[src/rtl/silife_scan_ctrl.sv]
// silife_scan_ctrl: configuration owner and generation pacer for the 8x8 LED scanner.
// Mirrors the scanner's row/dwell counters to find frame boundaries. Every fpg frames it
// requests a grid from the engine and swaps the new grid in on the next frame boundary.
module silife_scan_ctrl #(
    parameter logic [15:0] DEF_CYCLES = 16'd100,
    parameter logic [7:0]  DEF_FPG    = 8'd4
) (
    input  logic        clk,
    input  logic        reset,
    input  logic        cfg_we,
    input  logic [1:0]  cfg_addr,
    input  logic [15:0] cfg_wdata,
    input  logic [63:0] cells_in,
    input  logic        step_done,
    output logic        step_req,
    output logic [63:0] scan_cells,
    output logic [15:0] scan_cycles,
    output logic        scan_invert,
    output logic        scan_reset,
    output logic        frame_tick,
    output logic [15:0] gen_count
);

    localparam int unsigned DWELL_W = 16;
    localparam int unsigned ROW_W   = 3;
    localparam int unsigned FPG_W   = 8;

    typedef enum logic [1:0] {
        ST_DISABLED,
        ST_RUN,
        ST_REQ,
        ST_PENDING
    } state_t;

    state_t               state;
    logic                 enable;
    logic [FPG_W-1:0]     fpg;
    logic [FPG_W-1:0]     frame_cnt;
    logic [63:0]          shadow;
    logic [DWELL_W-1:0]   dwell;
    logic [ROW_W-1:0]     row;

    logic [DWELL_W-1:0]   d_eff;
    logic                 cyc_wr;
    logic                 ctrl_wr;
    logic                 fpg_wr;
    logic                 en_next;
    logic                 counting;
    logic                 pre_end;
    logic                 tick_ev;
    logic                 fpg_hit;

    // Decode config writes and the frame-position helpers.
    always_comb begin
        d_eff    = (scan_cycles == 16'd0) ? 16'd1 : scan_cycles;
        cyc_wr   = cfg_we && (cfg_addr == 2'd0);
        ctrl_wr  = cfg_we && (cfg_addr == 2'd1);
        fpg_wr   = cfg_we && (cfg_addr == 2'd2);
        en_next  = ctrl_wr ? cfg_wdata[0] : enable;
        counting = enable && !scan_reset;
        // pre_end: the position whose successor is the last cycle of the frame
        if (d_eff == 16'd1) begin
            pre_end = (row == 3'd6);
        end else begin
            pre_end = (row == 3'd7) && (dwell == (d_eff - 16'd2));
        end
        // a cycles write on the tick cycle restarts the frame, so the tick is void
        tick_ev  = frame_tick && !cyc_wr;
        fpg_hit  = ({1'b0, frame_cnt} + 9'd1) >= {1'b0, fpg};
    end

    // Configuration registers; scan_cycles doubles as the dwell register.
    always_ff @(posedge clk or negedge reset) begin
        if (!reset) begin
            scan_cycles <= DEF_CYCLES;
            scan_invert <= 1'b0;
            enable      <= 1'b0;
            fpg         <= DEF_FPG;
        end else begin
            if (cyc_wr) begin
                scan_cycles <= cfg_wdata;
            end
            if (ctrl_wr) begin
                enable      <= cfg_wdata[0];
                scan_invert <= cfg_wdata[1];
            end
            if (fpg_wr) begin
                fpg <= cfg_wdata[FPG_W-1:0];
            end
        end
    end

    // Frame model: dwell/row counters tracking the scanner, plus the registered frame tick.
    always_ff @(posedge clk or negedge reset) begin
        if (!reset) begin
            dwell      <= '0;
            row        <= '0;
            frame_tick <= 1'b0;
        end else begin
            if (cyc_wr || !counting || !en_next) begin
                dwell <= '0;
                row   <= '0;
            end else if (dwell == (d_eff - 16'd1)) begin
                dwell <= '0;
                row   <= row + 3'd1;
            end else begin
                dwell <= dwell + 16'd1;
            end
            frame_tick <= counting && en_next && !cyc_wr && pre_end;
        end
    end

    // Sequencing FSM: frame counting, step request, grid capture and boundary swap.
    always_ff @(posedge clk or negedge reset) begin
        if (!reset) begin
            state      <= ST_DISABLED;
            step_req   <= 1'b0;
            scan_reset <= 1'b1;
            frame_cnt  <= '0;
            shadow     <= '0;
            scan_cells <= '0;
            gen_count  <= '0;
        end else if (!en_next) begin
            // disable wins over everything, including a same-cycle step_done
            state      <= ST_DISABLED;
            step_req   <= 1'b0;
            scan_reset <= 1'b1;
            frame_cnt  <= '0;
        end else begin
            scan_reset <= cyc_wr;
            case (state)
                ST_DISABLED: begin
                    step_req  <= 1'b0;
                    frame_cnt <= '0;
                    if (enable) begin
                        state <= ST_RUN;
                    end else begin
                        scan_reset <= 1'b1;
                    end
                end
                ST_RUN: begin
                    if (tick_ev && (fpg != 8'd0)) begin
                        if (fpg_hit) begin
                            state     <= ST_REQ;
                            step_req  <= 1'b1;
                            frame_cnt <= '0;
                        end else begin
                            frame_cnt <= frame_cnt + 8'd1;
                        end
                    end
                end
                ST_REQ: begin
                    if (step_done) begin
                        state    <= ST_PENDING;
                        step_req <= 1'b0;
                        shadow   <= cells_in;
                    end
                end
                ST_PENDING: begin
                    if (tick_ev) begin
                        state      <= ST_RUN;
                        scan_cells <= shadow;
                        gen_count  <= gen_count + 16'd1;
                    end
                end
                default: begin
                    state <= ST_DISABLED;
                end
            endcase
        end
    end

endmodule

[config.mk]
export PLATFORM = ihp-sg13g2
export DESIGN_NAME = silife_scan_ctrl
export DESIGN_NICKNAME = d
export VERILOG_FILES = /design/src/rtl/silife_scan_ctrl.sv
export SDC_FILE = /design/constraint.sdc
export NUM_CORES = 1
export LEC_CHECK = 0
export BUFFER_PORTS_ARGS = -buffer_cell sg13g2_buf_2
export CORE_MARGIN = 30
export CORE_UTILIZATION = 28
export CTS_BUF_LIST = sg13g2_buf_16
export DETAILED_ROUTE_END_ITERATION = 10
export SLEW_MARGIN = 40
export SYNTH_ARGS = -nofsm -noshare
export SYNTH_HDL_FRONTEND = slang
export SYNTH_SLANG_ARGS = --single-unit
[constraint.sdc]
create_clock -name clk -period 2.9 [get_ports clk]
set_clock_uncertainty 0.1 [all_clocks]
set_input_delay 0.145 -clock clk [delete_from_list [all_inputs] [get_ports clk]]
set_output_delay 0.145 -clock clk [all_outputs]
set_load 0.02 [all_outputs]
* Word-level counts from Yosys, hierarchy flattened *
Cells that the tools add are included.

word-level totals
  register bits after elaboration = 202
  bits of input ports = 86
  output and inout port bits = 100
  logic and storage cells = 91

cells by class
  add/subtract/negate cells = 7
  magnitude comparators = 1
  equality and inequality tests = 17
  mux-type cells = 26
  reduce and logical (&&, ||, !) cells = 26

operators with widths
  cell                   count
  $mux 16                3
  $add 16x1->16 const B  2
  $eq 16x16->1           2
  $mux 8                 3
  $eq 16x1->1 const B    1
  $logic_not 16->1       1
  $pmux 8 s2             1
  $sub 16x1->16 const B  1
  $sub 16x2->16 const B  1
  $ne 3x3->1 const B     5
  $mux 2                 6
  $logic_and 1x1->1      10
  $add 8x1->9 const B    1
  $ge 9x8->1             1
  $mux 1                 9
  $add 8x1->8 const B    1
  $pmux 2 s4             1
  $reduce_bool 8->1      1
  $eq 2x2->1 const B     3
  $eq 3x3->1 const B     2
  $mux 3                 2
  $reduce_and 3->1       2
  $reduce_and 5->1       1
  $eq 2x1->1 const B     2
  other kinds (10)       15

* Longest topological paths before layout *
Gate-level depths: netlist of the first run.

  depth after elaboration = 8
  mapped depth = 13
  depth with buffers taken out = 8

* Least setup slack after synthesis of the first run *
Ideal clock, no wire load.

  path type = register to register
  start = register scan_cycles[7]
  end = register dwell[13]
  setup time = 0.120 ns
  arrival = 1.684 ns
  setup slack = 0.996 ns
  cell stages (with the launch flop) = 14
  buffers on the path = 5
  cells stage by stage = dfrbpq_1 > buf_2 > nand2b_1 > or4_1 > buf_4 > nor4_2 > mux2_2 > nand3b_1 > nand4_1 > buf_4 > o21ai_1 > buf_8 > buf_16 > nor2_2

on the way
  word-level cells in the longest chain between the ends = 6

RTL lines
  item                    line  RTL
  start, declared         17    output logic [15:0] scan_cycles,
  start signal, assigned  81    scan_cycles <= cfg_wdata;
  $logic_not 16->1        55    d_eff = (scan_cycles == 16'd0) ? 16'd1 : scan_cycles;
  $mux 16 *               55
  $sub 16x1->16 *         103   end else if (dwell == (d_eff - 16'd1)) begin
  $eq 16x16->1 *          103
  $mux 16 *               103
  $mux 16 *               100   if (cyc_wr || !counting || !en_next) begin
  end signal, assigned    107   dwell <= dwell + 16'd1;
  end, declared           40    logic [DWELL_W-1:0] dwell;

Every way passes the cells marked *; elsewhere a longest branch is shown, timed or not.
A chain may end at the register's enable or synchronous reset.

* Final worst setup path of the first run *
  start = register scan_cycles[2]
  end = register dwell[15]

Same word-level chain as after synthesis.

==> metrics.txt, run 1 <==
Mean Syn Cell Area=21.7 sq um; placed cell areas=18800 sq um; Bufs on Longest Clock Path=3; Primary FF master, synth=dfrbpq_1; Resize count post-CTS=0; gpl congestion=0.569; Max-cap violations=0; area grow syn2layout=25.8%; gate count of the mapped netlist=792; CTS sink cnt=202; Ys Warns=1; synthesized area=17200 sq um; routed vias/inst=6.10; Syn Nets=878; final hold vios=0; FMAX=445 MHz; reg-to-reg startpoint=scan_cycles[2]$_DFFE_PN1P_; Die H=308 um; VDD IR max=4230 uV; IO Pins=186; Final ANT Viol Nets=0; Switch Pwr=1.44 mW; FP Rows=65; DR iter-0 viols=275; Yosys reg bits=202; core area=60700 sq um; worst slew pin tran=375 ps; Clock Power Share=31.6%; nature of the critical path endpoint=flip-flop; top cells by count, synth=dfrbpq_1 (202), mux2_1 (156), nand2_1 (42), buf_1 (40), xnor2_1 (36); share of cells above drive strength 1=22.1%; relative slew slack=85.0%; Crit path required time=2920 ps; port bufs=185; per-cell routed wire length=34.1 um; pwr dens=374 nW/um^2; nets@finish=1186; fillers=3659; Comb pwr share=10.7%; full die area=94600 sq um; Starting Density=28.2%; clock root buffer=buf_16; Crit Path Class=reg2reg; Hold Path Depth=2; max-slew violations=0; gr usage total=5.09%; tap cells=0; Seq/Total Area, Yosys=57.7%; WHS Endpoint=shadow[36]$_DFFE_PN0P_; HPWL after DPL=29000 um; vias in the first global route=7281; CTS Buf Count=31; final worst path period need=2250 ps; dominant cells by area after synthesis=dfrbpq_1 (58%), mux2_1 (16%), xnor2_1 (3.0%); FF-to-FF setup slack=650 ps; fin cells=1102; Post-route DRC=0; Seq pwr share=57.7%; Worst-Skew Late Latency=250 ps; Setup-failing EPs final=0; fin crit share=77.5%; Reg2Reg Capture Point=dwell[15]$_DFF_PN0_; R2R cell count=10; largest net degree at the start of global routing=9; unrepaired setup endpoints after global routing=no; CTS tree=done; top-area cell type share of the netlist area=57.7%; placed insts=989; Final Routed Wirelength=37600 um; switching part of the total=17.8%; CP arrival=2270 ps; grt total ovfl=0; Int Pwr=6.63 mW; initial antenna violation count=1; hold_sp=cells_in[36]; crit start category=flip-flop; Fin Setup TNS=0 ps; synth unique cells=37; count leader, synth=dfrbpq_1; Worst Hold Class=in2reg; largest area contributor in the netlist=dfrbpq_1; P_leak=2630 nW; Crit Path Max Fanout=8; status=completed; first-pass GRT wire length=55400 um; max-fanout violation count=0; DR pass1 iterations=4; H-Tree Depth=2; vias=6725; post-route cell area=21600 sq um; Die W=308 um; Reg clk slew, reported paths=30 ps
what timing repair did:
| action | 4_1_cts | 5_1_grt |
|---|---|---|
| setup buffers | 0 | 0 |
| endpoints found under the hold margin | 84 | 0 |
| hold buffers | 78 | 0 |
cell usage in the layout, fill, tap and decap left out, types with 2 or more instances in the layout:
cell type,netlist,final
nor2b_1,10,10
a221oi_1,5,5
or3_1,8,8
a21o_1,11,11
nand3_1,22,22
mux2_2,2,2
o21ai_1,29,29
buf_16,1,34
nand2_1,42,42
nor2_2,10,10
inv_1,26,26
dlygate4sd3_1,0,78
and4_1,4,4
xnor2_1,36,36
a22oi_1,9,9
nand4_1,11,11
and2_1,12,12
nor4_1,4,4
nor3_1,23,23
and3_1,7,7
buf_2,10,188
nand3b_1,14,14
nand2b_1,8,8
or4_1,3,3
dfrbpq_1,202,202
buf_1,40,69
nor4_2,4,4
nor2_1,34,34
mux2_1,156,156
or2_1,7,7
xor2_1,19,19
a21oi_1,9,9
nor3_2,2,2
final cells by class:
cell class,count,area [sq um],share of cell area [%]
sequential,202,9900,45.8
inverter,26,142,0.655
clock buffer,34,1540,7.14
multi-input combinational,504,6530,30.2
antenna,1,5.44,0.0252
timing repair buffer,335,3480,16.1
routing by layer:
layer	wire (um)	GRT usage [%]	vias to the layer above
Metal5	8	0	-
Metal4	339	0	4
Metal3	18700	9.08	60
Metal2	18500	11.5	3148
Metal1	-	-	3513
kinds of logic (layout without fill, tap and decap cells):
logic type      count (synthesis)  in the layout  synth area share, %
simple gates                  227            227                 12.8
flops                         202            202                 57.7
mux                           158            158                 16.7
buf+inv                        86            395                 4.28
compound gates                 64             64                 3.90
xor+xnor                       55             55                 4.65
other cells                     0              1                    0
per-stage QoR:
stage	setup slack [ps]	utilization, %	hold slack [ps]	power, mW
floorplan	996	-	126	5.23
global placement	715	30.9	173	5.46
detailed placement	642	30.9	177	5.49
CTS	652	35.5	6.37	8.12
global route	461	35.5	5.40	8.34
finish	654	35.5	14.9	8.08
power groups by stage:
stage	Sequential (mW)	Combinational (mW)	Clock (mW)
floorplan	4.62	0.611	0
global placement	4.68	0.787	0
detailed placement	4.69	0.794	0
CTS	4.66	0.875	2.58
global route	4.70	0.955	2.68
finish	4.66	0.868	2.55
worst max path at each step:
stage                               startpoint                  end  depth (start not counted)
finish              scan_cycles[2]$_DFFE_PN1P_  dwell[15]$_DFF_PN0_                         10
global route        scan_cycles[2]$_DFFE_PN1P_  dwell[10]$_DFF_PN0_                         10
CTS                 scan_cycles[2]$_DFFE_PN1P_  dwell[15]$_DFF_PN0_                         10
detailed placement  scan_cycles[2]$_DFFE_PN1P_  dwell[15]$_DFF_PN0_                         10
global placement    scan_cycles[2]$_DFFE_PN1P_  dwell[15]$_DFF_PN0_                         10
floorplan           scan_cycles[7]$_DFFE_PN0P_  dwell[13]$_DFF_PN0_                         13
worst max-delay path, cell delays in order (launching register included):
cell	delay, ps
dfrbpq_1	250
nand2b_2	130
or4_1	230
buf_1	150
nor4_2	210
mux2_2	220
nand3b_1	50
nand4_1	260
o21ai_1	180
buf_1	260
nor2_1	80
sequential cells by signal, summed over array words and instances, names as in the netlist, 3 cells and up:
| signal | flops |
|---|---|
| scan_cycles | 16 |
| gen_count | 16 |
| fpg | 8 |
| dwell | 16 |
| scan_cells | 64 |
| shadow | 64 |
| row | 3 |
| frame_cnt | 8 |
Note: power is estimated with default switching activity, not from simulation.
==> inputs of run 2 (changes only) <==
--- a/config.mk
+++ b/config.mk
@@ -5,6 +5,7 @@
 export SDC_FILE = /design/constraint.sdc
 export NUM_CORES = 1
 export LEC_CHECK = 0
+export ABC_AREA = 1
 export BUFFER_PORTS_ARGS = -buffer_cell sg13g2_buf_2
 export CORE_MARGIN = 30
 export CORE_UTILIZATION = 28
==> constraint.sdc (replaced) <==
create_clock -name clk -period 2.3 [get_ports clk]
set_clock_uncertainty 0.1 [all_clocks]
set_input_delay 0.115 -clock clk [delete_from_list [all_inputs] [get_ports clk]]
set_output_delay 0.115 -clock clk [all_outputs]
set_load 0.02 [all_outputs]
==> metrics.txt, run 2 <==
count leader, synth=dfrbpq_1; worst path cell trace=nand3b_1, nor2_2, nand2_2, buf_1, nand2_1, nand3_1, nand2_1, nand3_1, nor2_1, nand3_1, nor2b_2, nand2_2, nand2_2, buf_2, a21oi_1; Util after Layout=36.2% (+0.61 points); Syn Nets=1074 (+22%); switching part of the total=17.7% (-0.10 points); FP Rows=65 (unchanged); gr usage total=5.12% (+0.030 points); relative slew slack=85.7% (+0.69 points); synthesized area=17000 sq um (-1.1%); Reg2Reg Capture Point=dwell[15]$_DFF_PN0_; Crit path required time=2320 ps (-600 ps); max-fanout violation count=0 (unchanged); gate count of the mapped netlist=988 (+25%); Bufs on Longest Clock Path=3 (unchanged); CTS tree=done; Metal3 WL post-DR=17200 um (-8.1%); clock root buffer=buf_16; Seq pwr share=57.4% (-0.3 points); per-cell routed wire length=27.8 um (-18%); Crit Path Max Fanout=8 (unchanged); WHS=70.6 ps (+55.7 ps); synth unique cells=29 (-22%); CTS Buf Count=31 (unchanged); HPWL after DPL=29100 um (+0.62%); Comb pwr share=9.9% (-0.8 points); largest family of logic cells by synthesized area=simple AND/OR/NAND/NOR gates; area grow syn2layout=28.7%; routed vias/inst=5.64 (-7.6%); tap cells=0 (unchanged); CP peak stage delay=290 ps (+30 ps); Reg clk slew, reported paths=20 ps (about the same); WP buf/inv=2 (unchanged); P_leak=2570 nW (-1.9%); Mean Syn Cell Area=17.2 sq um (-21%); top-area cell type share of the netlist area=58.3% (+0.65 points); largest net degree at the start of global routing=9 (unchanged); port bufs=185 (unchanged); VDD IR max=10300 uV (+140%); gpl congestion=0.571 (+0.30%); dominant cells by area after synthesis=dfrbpq_1 (58%), nand2_1 (7.5%), o21ai_1 (4.5%); initial antenna violation count=0 (-1); hold_sp=cfg_addr[1]; core area=60400 sq um (-0.58%); Setup-failing EPs final=0 (unchanged); routed length on Metal2=19600 um (+6.0%); share of cells above drive strength 1=20.8% (-1.3 points); first-pass GRT wire length=56300 um (+1.5%); Die W=306 um (-0.45%); Starting Density=28.1% (-0.15 points); final worst path period need=2060 ps (-189 ps); most common cell after layout, fill and taps aside=dfrbpq_1; vias=7538 (+12%); WHS Endpoint=scan_invert$_DFFE_PN0P_; Metal4 usage=0% (unchanged); Worst Hold Class=in2reg; WL Metal4=363 um (+7.1%); FF-to-FF setup slack=240 ps (-410 ps); nature of the critical path endpoint=flip-flop; H-Tree Depth=2 (unchanged); Ys Warns=1 (unchanged); CP arrival=2080 ps (-190 ps); crit start category=flip-flop; Primary FF master, synth=dfrbpq_1; Final Routed Wirelength=37200 um (-1.1%); Max-cap violations=0 (unchanged); mux contribution to synthesized area=4.17% (-13 points); area fraction in compound gates after synthesis=8.45% (+4.5 points); Fin Setup TNS=0 ps (unchanged); Worst path slowest cell=dfrbpq_1; Final ANT Viol Nets=0 (unchanged); FMAX=486 MHz (+9.2%); reg-to-reg startpoint=scan_cycles[2]$_DFFE_PN1P_; global routing's busiest layer=Metal2; IO Pins=186 (unchanged); R2R cell count=15 (+5); CTS sink cnt=202 (unchanged); fillers=3736 (+2.1%); pwr dens=448 nW/um^2 (+20%); most frequent cells in the layout=dfrbpq_1 (202), buf_2 (193), nand2_1 (175); Clock Power Share=32.8% (+1.2 points); unrepaired setup endpoints after global routing=no; Hold Path Depth=4 (+2); antenna cells=0 (-1); nets@finish=1421 (+20%); Crit Path Class=reg2reg; Seq/Total Area, Yosys=58.3% (+0.65 points); Pwr Total=9.77 mW (+21%); Metal2 usage=12.1% (+0.58 points); Die H=306 um (-0.45%); XOR/XNOR share of the synthesized area=4.19% (-0.46 points); GR Util Metal3=8.71% (-0.37 points); full die area=93700 sq um (-0.89%); top cells by count, synth=dfrbpq_1 (202), nand2_1 (175), inv_1 (105), nor2_1 (87), o21ai_1 (85); simple-gate share of the synthesized area=19.0% (+6.2 points); biggest registers after layout=scan_cells x64, shadow x64; DR pass1 iterations=4 (unchanged); Int Pwr=8.04 mW (+21%); max-slew violations=0 (unchanged); grt total ovfl=0 (unchanged); Yosys reg bits=202 (unchanged); DR iter-0 viols=274 (-0.36%); vias in the first global route=7967 (+9.4%); largest area contributor in the netlist=dfrbpq_1; Worst-Skew Late Latency=250 ps (about the same); Switch Pwr=1.73 mW (+20%); delay-heaviest family, CP=simple AND/OR/NAND/NOR gates; Post-route DRC=0 (unchanged); worst slew pin tran=358 ps (-17.4 ps); final hold vios=0 (unchanged); status=completed; fin crit share=89.4% (+12 points)
run 2: cell types whose count changed after synthesis, sizes merged, moves of 20 or more:
cell,previous run,this run
a21oi,10,68
inv,26,109
mux2,158,39
nand2,42,190
nand3,22,42
nor2,44,106
o21ai,29,85
run 2: final cells by class:
type	instances	area (sq um)	area share, %
Sequential cell	202	9900	45.3
Multi-Input combinational cell	636	6070	27.8
Timing Repair Buffer	355	3710	17.0
Clock buffer	34	1540	7.06
Inverter	109	611	2.80
Clock inverter	1	5.44	0.0249
run 2: logic make-up after synthesis:
kind of cell | after synthesis
buffers and inverters | 150
XOR/XNOR | 49
AO/OA/AOI/OAI | 157
multiplexers | 39
flip-flops | 202
AND/OR/NAND/NOR | 391
run 2: timing repair:
item | in CTS | in global routing
setup buffers | 0 | 3
hold buffers | 82 | 0
resized for setup | 0 | 1
hold endpoints to repair | 90 | 0
setup endpoints to repair | 0 | 9
run 2: metrics by stage:
stage,setup WS (ps),instances,cell area [sq um]
final,243,1337,21800
after floorplan,502,988,17000
after global placement,188,1217,18900
after CTS,158,1334,21800
after detailed placement,174,1217,18900
after global routing,19.0,1337,21800
run 2: how the worst max path moves through the flow:
stage,cells past startpoint,to,slack [ps],startpoint
6_report,15,dwell[15]$_DFF_PN0_,240,scan_cycles[2]$_DFFE_PN1P_
5_1_grt,16,dwell[15]$_DFF_PN0_,20,scan_cycles[8]$_DFFE_PN0P_
4_1_cts,15,dwell[4]$_DFF_PN0_,160,scan_cycles[2]$_DFFE_PN1P_
3_5_place_dp,15,dwell[3]$_DFF_PN0_,170,scan_cycles[2]$_DFFE_PN1P_
3_3_place_gp,15,dwell[2]$_DFF_PN0_,190,scan_cycles[2]$_DFFE_PN1P_
2_1_floorplan,16,dwell[13]$_DFF_PN0_,500,scan_cycles[1]$_DFFE_PN0P_
run 2: power groups by stage:
stage	registers (mW)	clock network [mW]	logic [mW]
CTS	5.61	3.26	0.969
global placement	5.63	0	0.856
global route	5.64	3.37	1.08
detailed placement	5.65	0	0.874
floorplan	5.62	0	0.573
finish	5.61	3.20	0.964
run 2: tightest hold or removal path, cell delays in order:
cell     delay [ps]
buf_2            60
nor2b_1          40
nand2_1          90
o21ai_1          70
run 2: routing by layer:
layer | up-vias | share of wire [%]
Metal5 | - | 0
Metal4 | 0 | 0.98
Metal3 | 69 | 46
Metal2 | 3431 | 53
Metal1 | 4038 | -
==> inputs of run 3 (changes only) <==
--- a/config.mk
+++ b/config.mk
@@ -6,7 +6,7 @@
 export NUM_CORES = 1
 export LEC_CHECK = 0
 export ABC_AREA = 1
-export BUFFER_PORTS_ARGS = -buffer_cell sg13g2_buf_2
+export BUFFER_PORTS_ARGS = -buffer_cell sg13g2_buf_4
 export CORE_MARGIN = 30
 export CORE_UTILIZATION = 28
 export CTS_BUF_LIST = sg13g2_buf_16
==> metrics.txt, run 3 (synthesis results as in run 2) <==
status=completed; worst path cell trace=nor2_2, nand2_1, nor2_2, nand2_2, buf_1, nand3_1, nand3b_1, nand2_1, nor2b_1, nand3_1, nor2b_2, nand2_2, nand2_2, buf_1, nor2_1; Final Routed Wirelength=38700 um (+4.1%); Metal3 WL post-DR=18100 um (+5.0%); Switch Pwr=1.78 mW (+2.5%); area grow syn2layout=34.9%; Comb pwr share=10.4% (+0.5 points); relative slew slack=86.9% (+1.2 points); Die W=306 um (unchanged); post-route cell area=22900 sq um (+4.8%); FMAX=468 MHz (-3.8%); Seq pwr share=56.8% (-0.6 points); nets@finish=1429 (+0.56%); CP peak stage delay=190 ps (-100 ps); H-Tree Depth=2 (unchanged); tap cells=0 (unchanged); IO Pins=186 (unchanged); Crit Path Class=reg2reg; Worst path slowest cell=dfrbpq_1; WL Metal4=272 um (-25%); biggest registers after layout=scan_cells x64, shadow x64; pwr dens=431 nW/um^2 (-3.6%); antenna cells=0 (unchanged); max-fanout violation count=0 (unchanged); DR pass1 iterations=4 (unchanged); Die H=306 um (unchanged); Crit Path Max Fanout=8 (unchanged); grt total ovfl=0 (unchanged); Clock Power Share=32.8% (about the same); gr usage total=5.42% (+0.29 points); per-cell routed wire length=28.8 um (+3.6%); port bufs=185 (unchanged); CTS tree=done; nature of the critical path endpoint=flip-flop; most frequent cells in the layout=dfrbpq_1 (201), buf_4 (188), nand2_1 (175); Pwr Total=9.87 mW (+1.0%); worst slew pin tran=328 ps (-30.0 ps); P_leak=2530 nW (-1.8%); Worst-Skew Late Latency=250 ps (about the same); CTS Buf Count=31 (unchanged); crit start category=flip-flop; max-slew violations=0 (unchanged); Fin Setup TNS=0 ps (unchanged); placed cell areas=20000 sq um (+5.6%); Starting Density=28.1% (unchanged); final worst path period need=2140 ps (+81.6 ps); Max-cap violations=0 (unchanged); FP Rows=65 (unchanged); clock root buffer=buf_16; routed vias/inst=5.62 (-0.32%); first-pass GRT wire length=59000 um (+4.9%); Crit path top cell by count=nand2_2; core area=60400 sq um (unchanged); vias=7553 (+0.20%); switching part of the total=18.0% (+0.27 points); Bufs on Longest Clock Path=3 (unchanged); fin crit share=93.0% (+3.5 points); Final ANT Viol Nets=0 (unchanged); full die area=93700 sq um (unchanged); CP arrival=2160 ps (+80 ps); Crit path required time=2320 ps (about the same); Post-route DRC=0 (unchanged); routed length on Metal2=20300 um (+3.9%); VDD IR max=9600 uV (-7.3%); largest net degree at the start of global routing=9 (unchanged); Setup-failing EPs final=0 (unchanged); WHS=61.3 ps (-9.30 ps); gpl congestion=0.570 (-0.18%); initial antenna violation count=0 (unchanged); Worst Hold Class=in2reg; Int Pwr=8.09 mW (+0.66%); DR iter-0 viols=291 (+6.2%); Reg clk slew, reported paths=30 ps (about the same); share of cells above drive strength 1=20.8% (-0.034 points); most common cell after layout, fill and taps aside=dfrbpq_1; final hold vios=0 (unchanged); CTS sink cnt=202 (unchanged); vias in the first global route=8213 (+3.1%); HPWL after DPL=30400 um (+4.2%)
## run 3: what timing repair did
action,4_1_cts,5_1_grt
hold buffers,81,0
setup buffers,0,4
endpoints found under the hold margin,90,0
setup endpoints to repair,0,15
resized for setup,0,3
## run 3: through the flow
stage | worst slack, ps | cells | util (%)
CTS | 132 | 1340 | 37.8
finish | 162 | 1344 | 37.9
floorplan | 502 | 988 | -
global route | -16.9 | 1344 | 37.9
detailed placement | 144 | 1225 | 33.1
global placement | 211 | 1223 | 33.0
## run 3: final cells by class
cell class / instances / area [sq um]
Timing Repair Buffer: 363 / 4750
Fill cell: 3696 / 37500
Sequential cell: 202 / 9900
Clock buffer: 34 / 1540
Inverter: 109 / 611
Multi-Input combinational cell: 636 / 6080
## run 3: worst max-delay path: cells and delay by family (launching register included)
| family | cells | cell delay [ps] |
|---|---|---|
| flops | 1 | 190 |
| simple gates | 13 | 1400 |
| buf+inv | 2 | 310 |
## run 3: final timing paths
path                                         endpoint                       start  slack (ps)  depth (start not counted)
setup / recovery                   dwell[4]$_DFF_PN0_  scan_cycles[8]$_DFFE_PN0P_         160                         15
hold / removal                   state[1]$_DFFE_PN0P_                   step_done          60                          4
setup reg to reg                   dwell[4]$_DFF_PN0_  scan_cycles[8]$_DFFE_PN0P_         160                         15
hold reg to reg             gen_count[13]$_DFFE_PN0P_   gen_count[13]$_DFFE_PN0P_         190                          1
max in group asynchronous  scan_cells[56]$_DFFE_PN0P_                       reset        1000                          5
min in group asynchronous       shadow[5]$_DFFE_PN0P_                       reset         380                          2
## run 3: power groups by stage
| stage | clock network [mW] | registers, mW | logic [mW] |
|---|---|---|---|
| 2_1_floorplan | 0 | 5.62 | 0.573 |
| 3_3_place_gp | 0 | 5.63 | 0.920 |
| 3_5_place_dp | 0 | 5.64 | 0.939 |
| 4_1_cts | 3.28 | 5.61 | 1.04 |
| 5_1_grt | 3.42 | 5.64 | 1.16 |
| 6_report | 3.23 | 5.60 | 1.03 |
## run 3: metal layers
layer	global-route usage, %	part of all wire (%)
Metal2	12.7	53
Metal3	9.25	47
Metal4	0	0.70
Metal5	0	0
